--- src/rtl/axis_lane_accum.sv ---
// AXI-Stream lane-reduction accumulator.
// Each accepted beat is split into lanes and the lanes are summed in a registered stage.
// The lane sums are accumulated over a frame, and one result beat is emitted per frame.
module axis_lane_accum #(
    parameter int unsigned DATA_WIDTH = 64,
    parameter int unsigned LANE_WIDTH = 32,
    parameter int unsigned ACC_WIDTH  = 48,
    parameter int unsigned OUT_WIDTH  = 64,
    parameter bit          SIGNED     = 1'b0
) (
    input  logic                  clk,
    input  logic                  rstn,
    input  logic [DATA_WIDTH-1:0] s_axis_tdata,
    input  logic                  s_axis_tvalid,
    output logic                  s_axis_tready,
    input  logic                  s_axis_tlast,
    output logic [OUT_WIDTH-1:0]  m_axis_tdata,
    output logic                  m_axis_tvalid,
    input  logic                  m_axis_tready,
    output logic                  m_axis_tuser,
    input  logic [15:0]           cfg_len,
    input  logic                  clear,
    output logic                  busy,
    output logic                  ovf_sticky,
    output logic [31:0]           frame_count
);

    localparam int unsigned NUM_LANES = DATA_WIDTH / LANE_WIDTH;
    // Low-bit masks; when widths are equal the shift yields 0 and the mask becomes all ones.
    localparam logic [ACC_WIDTH-1:0] LANE_MASK = (ACC_WIDTH'(1) << LANE_WIDTH) - ACC_WIDTH'(1);
    localparam logic [OUT_WIDTH-1:0] ACC_MASK  = (OUT_WIDTH'(1) << ACC_WIDTH) - OUT_WIDTH'(1);

    typedef enum logic [1:0] {StAccum, StDrain, StOut} state_e;

    state_e                 state_q, state_d;
    logic                   accept, frame_end, handshake;
    logic [15:0]            cnt_q, len_q, eff_len;
    logic                   started_q;
    logic [ACC_WIDTH-1:0]   lane_ext, lsum_d, lsum_q, acc_q, acc_sum;
    logic [ACC_WIDTH:0]     sum_wide;
    logic                   lsum_vld_q, add_ovf, ovf_q;
    logic [OUT_WIDTH-1:0]   acc_ext, tdata_q;
    logic                   tvalid_q, tuser_q, ovf_sticky_q;
    logic [31:0]            frame_count_q;

    assign accept    = s_axis_tvalid && s_axis_tready;
    // clear wins over a simultaneous output handshake.
    assign handshake = tvalid_q && m_axis_tready && !clear;
    // cfg_len is live only on the first beat of a frame, then the latched copy applies.
    assign eff_len   = started_q ? len_q : cfg_len;
    assign frame_end = accept && (s_axis_tlast ||
                                  (eff_len != 16'd0 && (cnt_q + 16'd1) == eff_len));

    // State register
    always_ff @(posedge clk) begin
        if (!rstn || clear) begin
            state_q <= StAccum;
        end else begin
            state_q <= state_d;
        end
    end

    // Next-state logic
    always_comb begin
        state_d = state_q;
        unique case (state_q)
            StAccum: if (frame_end) state_d = StDrain;
            StDrain: state_d = StOut;
            StOut:   if (handshake) state_d = StAccum;
            default: state_d = StAccum;
        endcase
    end

    // FSM-decoded outputs
    always_comb begin
        s_axis_tready = rstn && !clear && (state_q == StAccum);
        busy          = (state_q != StAccum) || started_q;
    end

    // Stage-1 lane reduction, each lane extended to the accumulator width
    always_comb begin
        lsum_d   = '0;
        lane_ext = '0;
        for (int unsigned i = 0; i < NUM_LANES; i++) begin
            lane_ext = ACC_WIDTH'(s_axis_tdata[i*LANE_WIDTH +: LANE_WIDTH]);
            if (SIGNED && s_axis_tdata[i*LANE_WIDTH + LANE_WIDTH - 1]) begin
                lane_ext = lane_ext | ~LANE_MASK;
            end
            lsum_d = lsum_d + lane_ext;
        end
    end

    // Stage-2 add with carry/overflow detection, and result extension
    always_comb begin
        sum_wide = {1'b0, acc_q} + {1'b0, lsum_q};
        acc_sum  = sum_wide[ACC_WIDTH-1:0];
        if (SIGNED) begin
            add_ovf = (acc_q[ACC_WIDTH-1] == lsum_q[ACC_WIDTH-1]) &&
                      (acc_sum[ACC_WIDTH-1] != acc_q[ACC_WIDTH-1]);
        end else begin
            add_ovf = sum_wide[ACC_WIDTH];
        end
        acc_ext = OUT_WIDTH'(acc_q);
        if (SIGNED && acc_q[ACC_WIDTH-1]) begin
            acc_ext = acc_ext | ~ACC_MASK;
        end
    end

    // Datapath, frame bookkeeping and output registers
    always_ff @(posedge clk) begin
        if (!rstn || clear) begin
            cnt_q         <= '0;
            len_q         <= '0;
            started_q     <= 1'b0;
            lsum_q        <= '0;
            lsum_vld_q    <= 1'b0;
            acc_q         <= '0;
            ovf_q         <= 1'b0;
            tdata_q       <= '0;
            tvalid_q      <= 1'b0;
            tuser_q       <= 1'b0;
            ovf_sticky_q  <= 1'b0;
            frame_count_q <= '0;
        end else begin
            lsum_vld_q <= accept;
            if (accept) begin
                lsum_q    <= lsum_d;
                cnt_q     <= cnt_q + 16'd1;
                started_q <= 1'b1;
                if (!started_q) len_q <= cfg_len;
            end
            if (lsum_vld_q) begin
                acc_q <= acc_sum;
                if (add_ovf) ovf_q <= 1'b1;
            end
            // The final lane sum lands during DRAIN, so the result is captured once in OUT.
            if (state_q == StOut && !tvalid_q) begin
                tvalid_q <= 1'b1;
                tdata_q  <= acc_ext;
                tuser_q  <= ovf_q;
            end
            if (handshake) begin
                tvalid_q      <= 1'b0;
                acc_q         <= '0;
                ovf_q         <= 1'b0;
                cnt_q         <= '0;
                started_q     <= 1'b0;
                frame_count_q <= frame_count_q + 32'd1;
                ovf_sticky_q  <= ovf_sticky_q | tuser_q;
            end
        end
    end

    assign m_axis_tdata  = tdata_q;
    assign m_axis_tvalid = tvalid_q;
    assign m_axis_tuser  = tuser_q;
    assign ovf_sticky    = ovf_sticky_q;
    assign frame_count   = frame_count_q;

endmodule

--- config.mk ---
export PLATFORM = ihp-sg13g2
export DESIGN_NAME = axis_lane_accum
export DESIGN_NICKNAME = d
export VERILOG_FILES = /design/src/rtl/axis_lane_accum.sv
export SDC_FILE = /design/constraint.sdc
export NUM_CORES = 1
export LEC_CHECK = 0
export BUFFER_PORTS_ARGS = -buffer_cell sg13g2_buf_4
export CAP_MARGIN = 10
export CORE_ASPECT_RATIO = 0.5
export CORE_MARGIN = 30
export CORE_UTILIZATION = 45
export DETAILED_ROUTE_END_ITERATION = 16
export PLACE_DENSITY_LB_ADDON = 0.15
export SLEW_MARGIN = 20
export SYNTH_ARGS = -nofsm -noshare
export SYNTH_HDL_FRONTEND = slang
export SYNTH_SLANG_ARGS = --single-unit
--- constraint.sdc ---
create_clock -name clk -period 6.6 [get_ports clk]
set_input_delay 0.99 -clock clk [delete_from_list [all_inputs] [get_ports clk]]
set_output_delay 0.99 -clock clk [all_outputs]
set_load 0.01 [all_outputs]
Word level (Yosys, flattened, before mapping):

Cells that the tools add are included.
Widths: inputs -> output; s select.

* reduce and logical (&&, ||, !) cells: 20
* bitwise operators: 1
* add/sub/neg operators: 4
* equal/unequal tests: 5
* mux-type cells: 4

Operators by type and width (number)
* $add 48x48->49: 1
* $add 32x32->33: 1
* $add 32x1->32 const B: 1
* $add 16x1->16 const B: 1
* $eq 16x16->1: 1
* $mux 16: 1
* $reduce_bool 16->1: 1
* $logic_and 1x1->1: 8
* $pmux 2 s3: 1
* $mux 2: 2
* $ne 2x2->1 const B: 2
* $reduce_and 2->1: 2
* $logic_not 1->1: 3
* $logic_or 1x1->1: 3
* $eq 2x1->1 const B: 1
* $eq 2x2->1 const B: 1
* $logic_not 2->1: 1
* $reduce_bool 2->1: 1
* $reduce_or 2->1: 1
* $or 1x1->1: 1

* output and inout bits: 101
* logic and storage cells: 47
* bits of input ports: 86
* bits in registers: 216

Depth between registers and ports, before layout:

Gate-level depths: netlist (run 1).

* depth after elaboration: 7
* mapped depth: 19
* mapped depth without buffers: 13

Worst setup path before layout (run 1):

No wires, ideal clock.

* kind: in2reg
* from: input m_axis_tready
* to: register frame_count_q[31], in the netlist frame_count[31]
* path buffers: 0
* required time: 6480 ps
* stages: 13
* data arrival time: 3028 ps
* path slack: 3452 ps
* library setup time: 120 ps
* cell sequence: nand4_1 > nor4_2 > and3_1 > and4_1 > and4_2 > and4_1 > nand4_1 > nor2_2 > nand4_1 > nor2_2 > nand4_1 > xor2_1 > nor2_2

* word-level cells in the longest chain between the ends: 2

RTL lines
* from (decl): RTL line 19 `input logic m_axis_tready,`
* $logic_and 1x1->1 (2 in series): RTL line 48 `assign handshake = tvalid_q && m_axis_tready && !clear;`
* to (signal assigned): RTL line 148 `frame_count_q <= frame_count_q + 32'd1;`
* to (decl): RTL line 44 `logic [31:0] frame_count_q;`

Every way passes these cells.
A chain may end at the register's enable or synchronous reset.

Final worst setup path (run 1):

* from: input s_axis_tdata[32]
* to: register lsum_q[30]

* word-level cells in the longest chain between the ends: 1

RTL lines
* from (decl): RTL line 13 `input logic [DATA_WIDTH-1:0] s_axis_tdata,`
* $add 32x32->33: RTL line 89 `lsum_d = lsum_d + lane_ext;`
* to (signal assigned): RTL line 127 `lsum_q <= lsum_d;`
* to (decl): RTL line 39 `logic [ACC_WIDTH-1:0] lane_ext, lsum_d, lsum_q, acc_q, acc_sum;`

Every way passes these cells.

==> metrics, run 1 <==
final core occ 55.7%; Post-Syn Area 0.0233 mm²; crit path launch type input port; worst-path fanout max 5; Tcrit/Tclk final 50.1%; Clk Latency, worst-skew pair 0.26 ns; CTS sink count 201; global-route wire length before repair 72.1 mm; Max-Cap Viols 0; Mean Syn Cell Area 14.4 µm²; n_taps 0; most frequent cell after synthesis nand2_1; CTS max path bufs 3; Die W 382 µm; pin count of the biggest net entering global routing 9; worst hold endpoint len_q[0]$_SDFFE_PP0P_; Initial Util 45.7%; Layout area overhead 21.9%; WHS Path Cells 2; worst hold start len_q[0]$_SDFFE_PP0P_; DRT iter0 DRCs 462; CTS tree done; count of pins over their slew limit 0; n_diodes 0; layout cell share with drive strength beyond 1 10.6%; post-synthesis sequential area ratio 42.3%; Setup Skew 0.0103 ns; Setup Buffers After CTS 0; Nets 2055; register-to-register setup slack 3.49 ns; endpoints failing setup 0; die height 221 µm; I/O pin cnt 187; most frequent cells after synthesis nand2_1 (214), dfrbpq_1 (201), nor2_1 (180), buf_1 (137), a21oi_1 (123); #FFs+latches synth 201; TritonCTS buffer count 31; number of global-route vias before repair 10900; Routed Metal3 length 20.3 mm; P_int 2510 µW; max-fanout violation count 0; core area 0.0510 mm²; CP arrival 3.43 ns; Vias/cell 5.44; Combinational Power Share 6.7%; largest area contributor in the netlist dfrbpq_1; Clock power frac 37.4%; final antenna-violating net count 0; RSZ-0062 raised after global routing no; status finished clean; Metal2 WL 26.2 mm; initial antenna violation count 0; cells on worst reg2reg path 13; DRC 0; Placer Congestion 0.523; Pwr Density 106 mW/mm²; Metal4 routed WL 422 µm; synth top area cells dfrbpq_1 (42%), xnor2_1 (7.2%), nand2_1 (6.7%); Die ar. 0.0843 mm²; drt wl/cell 23.8 µm; H-tree depth 2; Mapped Cells 1613; f_max 303 MHz; Worst Tran Pin Value 0.402 ns; DP HPWL 37.7 mm; yosys warns 1; part of the power in registers 55.9%; top-area cell type share of the netlist area 42.3%; Hold/Removal Path Class reg -> reg; post-layout min period 3.30 ns; Critical path origin s_axis_tdata[32]; Global Route Usage Sum 7.05%; Hold Vio Cnt, Final 0; total grt overflow 0; Reg clk slew, reported paths 0.03 ns; CTS Hold Buffers Added 0; vias 10700; Switching Fraction 16.8%; CTS Root Cell buf_16; maximum vdd drop 3960 µV; final setup TNS 0 ns; Leak Pwr 1.55 µW; number of library cell types mapped by synthesis 34; num rows 42; relative slew slack 84.0%; sw power 506 µW; Fin Hold WS 0.285 ns; cts repair resizes 0; top routing layer in use Metal4; First-pass DRT Iterations 4; Routed WL 46.9 mm; top_reg_cell synth dfrbpq_1; critical path capture point type register; required time of the critical path 6.72 ns; reg-to-reg endpoint acc_q[47]$_SDFFE_PP0P_; critical setup path kind in -> reg; IO buf count 170; RR Startpoint acc_q[0]$_SDFFE_PP0P_
## layout make-up
class / instances / area, µm²
Inverter: 59 / 321
Timing Repair Buffer: 250 / 3050
Clock inverter: 1 / 5.44
Multi-Input combinational cell: 1209 / 12000
Tie cell: 217 / 1570
Clock buffer: 34 / 1540
Sequential cell: 201 / 9850
Fill cell: 2923 / 22600
## power by group through the flow
| stage | Clock [µW] | Combinational, µW | Sequential [µW] |
|---|---|---|---|
| final | 1130 | 202 | 1680 |
| after floorplan | 0 | 142 | 1690 |
| after global routing | 1190 | 227 | 1680 |
| after detailed placement | 0 | 200 | 1700 |
| after CTS | 1150 | 201 | 1680 |
| after global placement | 0 | 199 | 1700 |
## through the flow
step,instance area [µm²],worst slack [ns],instances,power (µW)
detailed placement,26800,2.99,1936,1900
finish,28400,3.30,1971,3010
CTS,28400,3.28,1971,3030
floorplan,24800,3.45,1828,1830
global route,28400,3.04,1971,3100
global placement,26800,3.04,1936,1900
## sequential cells by signal, indices dropped and copies added, names as in the netlist
signal / count
cnt_q: 16
m_axis_tvalid: 1
ovf_sticky: 1
started_q: 1
state_q: 2
ovf_q: 1
m_axis_tdata: 48
acc_q: 48
frame_count: 32
m_axis_tuser: 1
lsum_vld_q: 1
lsum_q: 33
len_q: 16
## worst max-delay path, stage by stage
cell	delay [ns]
buf_4	0.06
a22oi_1	0.16
o21ai_1	0.11
a221oi_1	0.28
a22oi_1	0.33
nor2_1	0.19
a221oi_1	0.23
o21ai_1	0.15
a21oi_1	0.12
a221oi_1	0.33
a21o_1	0.21
a21oi_1	0.09
xnor2_1	0.10
o21ai_1	0.08
## routing by layer
metal,up-vias,track usage (%)
Metal5,-,0
Metal4,0,0
Metal3,93,11.3
Metal2,4588,17.6
Metal1,6035,-
## placed cells by master, fill, tap and decap left out, drive strengths merged, types with 23 or more instances in the layout
cell type	count
tiehi	201
xor2	84
nor2	183
a21oi	123
o21ai	106
nand2	214
inv	60
nand3	78
and2	39
dfrbpq	201
nand4	23
a21o	24
xnor2	115
a22oi	25
nor3	39
buf	284
## kinds of logic (layout without fill, tap and decap cells)
| logic type | count (synthesis) | in the layout | share of synthesized area (%) |
|---|---|---|---|
| buffers and inverters | 201 | 344 | 5.93 |
| AOI/OAI and AO/OA | 300 | 300 | 12.8 |
| xor gates and xnor gates | 199 | 199 | 12.4 |
| DFF | 201 | 201 | 42.3 |
| muxes | 18 | 18 | 1.40 |
| other | 2 | 217 | 0.0623 |
| and+or+nand+nor | 692 | 692 | 25.1 |
## how the worst max path moves through the flow
| stage | to | slack [ns] | cells after the start |
|---|---|---|---|
| floorplan | frame_count[31]$_SDFFE_PP0P_ | 3.45 | 13 |
| CTS | lsum_q[30]$_SDFFE_PP0P_ | 3.28 | 14 |
| global placement | frame_count[31]$_SDFFE_PP0P_ | 3.04 | 14 |
| finish | lsum_q[30]$_SDFFE_PP0P_ | 3.30 | 14 |
| detailed placement | lsum_q[30]$_SDFFE_PP0P_ | 2.99 | 14 |
| global route | lsum_q[31]$_SDFFE_PP0P_ | 3.04 | 14 |
Note: power is estimated with default switching activity, not from simulation.
==> run 2: changes to the inputs <==
==> constraint.sdc (replaced) <==
create_clock -name clk -period 3.4 [get_ports clk]
set_input_delay 0.51 -clock clk [delete_from_list [all_inputs] [get_ports clk]]
set_output_delay 0.51 -clock clk [all_outputs]
set_load 0.01 [all_outputs]
==> run 2 against run 1 <==
Non-clock buffer count increased by 10. Via count increased by 1.4%. Sequential power increased by 95%. Critical path type unchanged. Sequential share of layout area decreased by 0.089 points. Critical endpoint is now frame_count[31]$_SDFFE_PP0P_. Flip-flop and latch count unchanged. First-iteration DRC count decreased by 12%. Worst setup slack got worse by 2.7 ns. Cell area increased by 0.26%.
==> metrics, run 2 (synthesized netlist as in run 1, its figures left out) <==
crit path launch type input port; Hold/Removal Path Class reg -> reg; Tcrit/Tclk final 81.3%; count of pins over their slew limit 0; H-tree depth 2; required time of the critical path 3.54 ns; Setup Buffers After CTS 0; initial antenna violation count 0; Placer Congestion 0.523; Max-Cap Viols 0; DP HPWL 38.4 mm; drt wl/cell 24.0 µm; worst-path fanout max 4; maximum vdd drop 16900 µV; Routed Metal3 length 20.7 mm; CTS Hold Buffers Added 0; Die W 382 µm; worst hold start ovf_q$_SDFFE_PP0P_; number of global-route vias before repair 11000; First-pass DRT Iterations 6; Setup Skew 0.00503 ns; RSZ-0062 raised after global routing no; total grt overflow 0; cts repair resizes 0; max-fanout violation count 0; Leak Pwr 1.54 µW; status finished clean; die height 221 µm; Vias/cell 5.48; final antenna-violating net count 0; Nets 2065; pin count of the biggest net entering global routing 9; final setup TNS 0 ns; placed insts 1946; Filler Cells Inserted 2928; IO buf count 170; n_diodes 0; layout cell share with drive strength beyond 1 10.6%; Metal4 routed WL 710 µm; Hold Vio Cnt, Final 0; Clk Latency, worst-skew pair 0.26 ns; reg-to-reg endpoint frame_count[31]$_SDFFE_PP0P_; critical setup path kind in -> reg; endpoints failing setup 0; relative slew slack 81.9%; TritonCTS buffer count 31; Fin Hold WS 0.289 ns; post-layout min period 2.76 ns; DRC 0; worst hold endpoint m_axis_tuser$_SDFFE_PP0P_; core area 0.0510 mm²; vias 10900; RR Startpoint m_axis_tvalid$_SDFFE_PP0P_; DRT iter0 DRCs 407; n_taps 0; Global Route Usage Sum 7.17%; Die ar. 0.0843 mm²; CTS sink count 201; I/O pin cnt 187; num rows 42; WHS Path Cells 2; critical path capture point type register; most common cell after layout, fill and taps aside nand2_1; global-route wire length before repair 73.1 mm; cells on worst reg2reg path 14; Worst Tran Pin Value 0.455 ns; Initial Util 45.7%; CP arrival 2.90 ns; register-to-register setup slack 0.72 ns; CTS Root Cell buf_16; most frequent cells in the layout nand2_1 (214), dfrbpq_1 (201), tiehi (201); Reg clk slew, reported paths 0.03 ns; Routed WL 47.6 mm; Post-Layout Cell Count 1981; f_max 362 MHz; Metal2 WL 26.2 mm; CTS max path bufs 3; CTS tree done; Pwr Density 206 mW/mm²; Layout area overhead 22.2%
[run 2: area by class of cell]
class / instances / area, µm² / area share, %
tie: 217 / 1570 / 5.54
inverter: 59 / 321 / 1.13
clock buffer: 34 / 1540 / 5.42
sequential: 201 / 9850 / 34.6
multi-input combinational: 1209 / 12000 / 42.3
clock inverter: 1 / 5.44 / 0.0191
timing repair buffer: 260 / 3120 / 11.0
[run 2: worst max-delay path by stage]
| stage | start | to | slack [ns] | depth (start not counted) |
|---|---|---|---|---|
| 2_1_floorplan | m_axis_tready | frame_count[31]$_SDFFE_PP0P_ | 0.73 | 13 |
| 3_3_place_gp | m_axis_tready | frame_count[31]$_SDFFE_PP0P_ | 0.47 | 15 |
| 3_5_place_dp | m_axis_tready | frame_count[31]$_SDFFE_PP0P_ | 0.37 | 15 |
| 4_1_cts | m_axis_tready | frame_count[31]$_SDFFE_PP0P_ | 0.67 | 15 |
| 5_1_grt | acc_q[0]$_SDFFE_PP0P_ | acc_q[47]$_SDFFE_PP0P_ | 0.47 | 13 |
| 6_report | m_axis_tready | frame_count[31]$_SDFFE_PP0P_ | 0.64 | 15 |
[run 2: through the flow]
step	setup slack, ns	total power (µW)	util, %	instance area [µm²]
final	0.637	5860	55.8	28500
after detailed placement	0.373	3690	52.8	26900
after CTS	0.674	5890	55.8	28500
after global placement	0.466	3680	52.8	26900
after global routing	0.470	6030	55.8	28500
after floorplan	0.732	3550	-	24800
[run 2: layer usage]
| layer | GRT usage [%] | share of wire (%) |
|---|---|---|
| Metal4 | 0 | 1.5 |
| Metal3 | 11.6 | 43 |
| Metal5 | 0 | 0 |
| Metal2 | 17.8 | 55 |
[run 2: where the power goes]
group	internal [µW]	switching, µW
logic	167	229
registers	3240	23.6
clock network	1450	741
[run 2: critical path, cell delays in order]
cell     delay (ns)
buf_4          0.07
nand4_1        0.13
buf_1          0.16
nor4_2         0.23
and3_1         0.19
and4_1         0.19
and4_2         0.21
and4_1         0.19
nand4_1        0.20
nor2_2         0.11
nand4_1        0.21
nor2_2         0.14
nand4_1        0.15
xor2_1         0.13
nor2_2         0.05
==> run 3: changes to the inputs <==
==> constraint.sdc (replaced) <==
create_clock -name clk -period 2.7 [get_ports clk]
set_input_delay 0.405 -clock clk [delete_from_list [all_inputs] [get_ports clk]]
set_output_delay 0.405 -clock clk [all_outputs]
set_load 0.01 [all_outputs]
==> run 3 against run 2 <==
Register-to-register slack worse by 0.53 ns. Count of clock-buffer cells in the layout unchanged. Clock power increased by 25%. Utilization up 0.46 points. Global-route usage fell by 0.13 points. Critical path depth shrank 1. Power up 26%. Hold slack is essentially flat. Sequential share of layout area is 0.28 points lower. Non-clock buffer count grew 30. Largest cell class unchanged. Highest routed layer unchanged.
==> metrics, run 3 (synthesized netlist as in run 1, its figures left out) <==
status finished clean; placed cell area 0.0271 mm²; Hold Vio Cnt, Final 0; Filler Cells Inserted 2881; Nets 2095; n_taps 0; DRT iter0 DRCs 457; CTS tree done; Placer Congestion 0.522; layout cell share with drive strength beyond 1 10.7%; Tcrit/Tclk final 93.0%; Setup Skew 0.00564 ns; I/O pin cnt 187; Initial Util 45.7%; Die W 382 µm; max-fanout violation count 0; Die ar. 0.0843 mm²; Hold/Removal Path Class reg -> reg; Metal2 Track Usage GR 17.5%; drt wl/cell 23.4 µm; worst-path fanout max 4; global-route wire length before repair 72.0 mm; crit path launch type register; post-layout min period 2.51 ns; IO buf count 170; die height 221 µm; vias 11000; Pwr Density 257 mW/mm²; CTS Hold Buffers Added 0; Routed WL 47.1 mm; Reg clk slew, reported paths 0.03 ns; GRT Metal4 Usage 0.0152%; Leak Pwr 1.53 µW; final setup TNS 0 ns; relative slew slack 83.0%; n_diodes 0; maximum vdd drop 7450 µV; Max-Cap Viols 0; TritonCTS buffer count 31; pin count of the biggest net entering global routing 9; endpoints failing setup 0; First-pass DRT Iterations 4; most frequent cells in the layout nand2_1 (214), tiehi (201), dfrbpq_1 (200); num rows 42; critical path capture point type register; total grt overflow 0; DP HPWL 38.0 mm; count of pins over their slew limit 0; CTS Root Cell buf_16; CTS max path bufs 3; required time of the critical path 2.84 ns; Finished Cell Area 0.0287 mm²; critical setup path kind reg -> reg; GR Layer Usage Metal3 11.3%; Most Used Layer, Global Route Metal2; core area 0.0510 mm²; number of global-route vias before repair 11000; CP arrival 2.65 ns; RSZ-0062 raised after global routing yes; Vias/cell 5.47; most common cell after layout, fill and taps aside nand2_1; Layout area overhead 23.2%; Worst Tran Pin Value 0.427 ns; Clk Latency, worst-skew pair 0.26 ns; Global Route Usage Sum 7.04%; f_max 398 MHz; final antenna-violating net count 0; final core occ 56.3%; initial antenna violation count 0; H-tree depth 2; CTS sink count 201; DRC 0
-- run 3: changes by cell type in the layout (fill, tap and decap cells not counted) --
cell and change:
a21oi_2 +1, a21o_2 +1, buf_2 +4, dfrbpq_2 +1, a21o_1 -1, dfrbpq_1 -1
buf_1 +26, a21oi_1 -1
-- run 3: critical path, cell delays in order (launching register included) --
cell and delay (ns):
dfrbpq_1 0.20, or2_1 0.13, a221oi_1 0.21, o21ai_1 0.19, nand4_1 0.08, nand3b_1 0.17, a221oi_1 0.28, a21o_2 0.20
a21oi_1 0.11, a221oi_1 0.18, buf_2 0.13, nor4_1 0.05, nor4_1 0.25, xor2_1 0.16, nor2_1 0.04
-- run 3: timing repair --
item / 4_1_cts / 5_1_grt
setup buffers: 0 / 9
hold endpoints to repair: 0 / 0
resized for setup: 0 / 4
endpoints found under the setup margin: 0 / 18
-- run 3: routing by layer --
layer   wire length, µm  vias up
Metal5                0        -
Metal4              911        0
Metal3            20400      155
Metal1                -     6116
Metal2            25800     4730
-- run 3: final timing paths --
path | from | to | slack [ns] | cells past startpoint
max | lsum_q[1]$_SDFFE_PP0P_ | acc_q[25]$_SDFFE_PP0P_ | 0.19 | 14
min | ovf_q$_SDFFE_PP0P_ | m_axis_tuser$_SDFFE_PP0P_ | 0.29 | 2
max reg2reg | lsum_q[1]$_SDFFE_PP0P_ | acc_q[25]$_SDFFE_PP0P_ | 0.19 | 14
min reg2reg | ovf_q$_SDFFE_PP0P_ | m_axis_tuser$_SDFFE_PP0P_ | 0.29 | 2
-- run 3: per-stage QoR --
stage                     hold slack (ns)  worst slack, ns  instances  total power, µW
after CTS                           0.290            0.112       2002             7410
after detailed placement            0.286          -0.0659       1967             4640
after global placement              0.279          -0.0145       1967             4640
after global routing                0.297          -0.0302       2011             7580
after floorplan                     0.266            0.137       1828             4470
final                               0.290            0.190       2011             7370
-- run 3: report_power, final --
part	switching (µW)	internal, µW
Clock	921	1830
Combinational	288	212
Sequential	30.1	4090
-- run 3: cell type report --
type                    count  area [µm²]  share of cell area (%)
flip-flops and latches    201        9850                    34.3
repair buffers            290        3350                    11.7
tie cells                 217        1570                    5.49
clock buffers              34        1540                    5.38
clock inverters             1        5.44                  0.0190
inverters                  59         321                    1.12
multi-input cells        1209       12000                    42.0
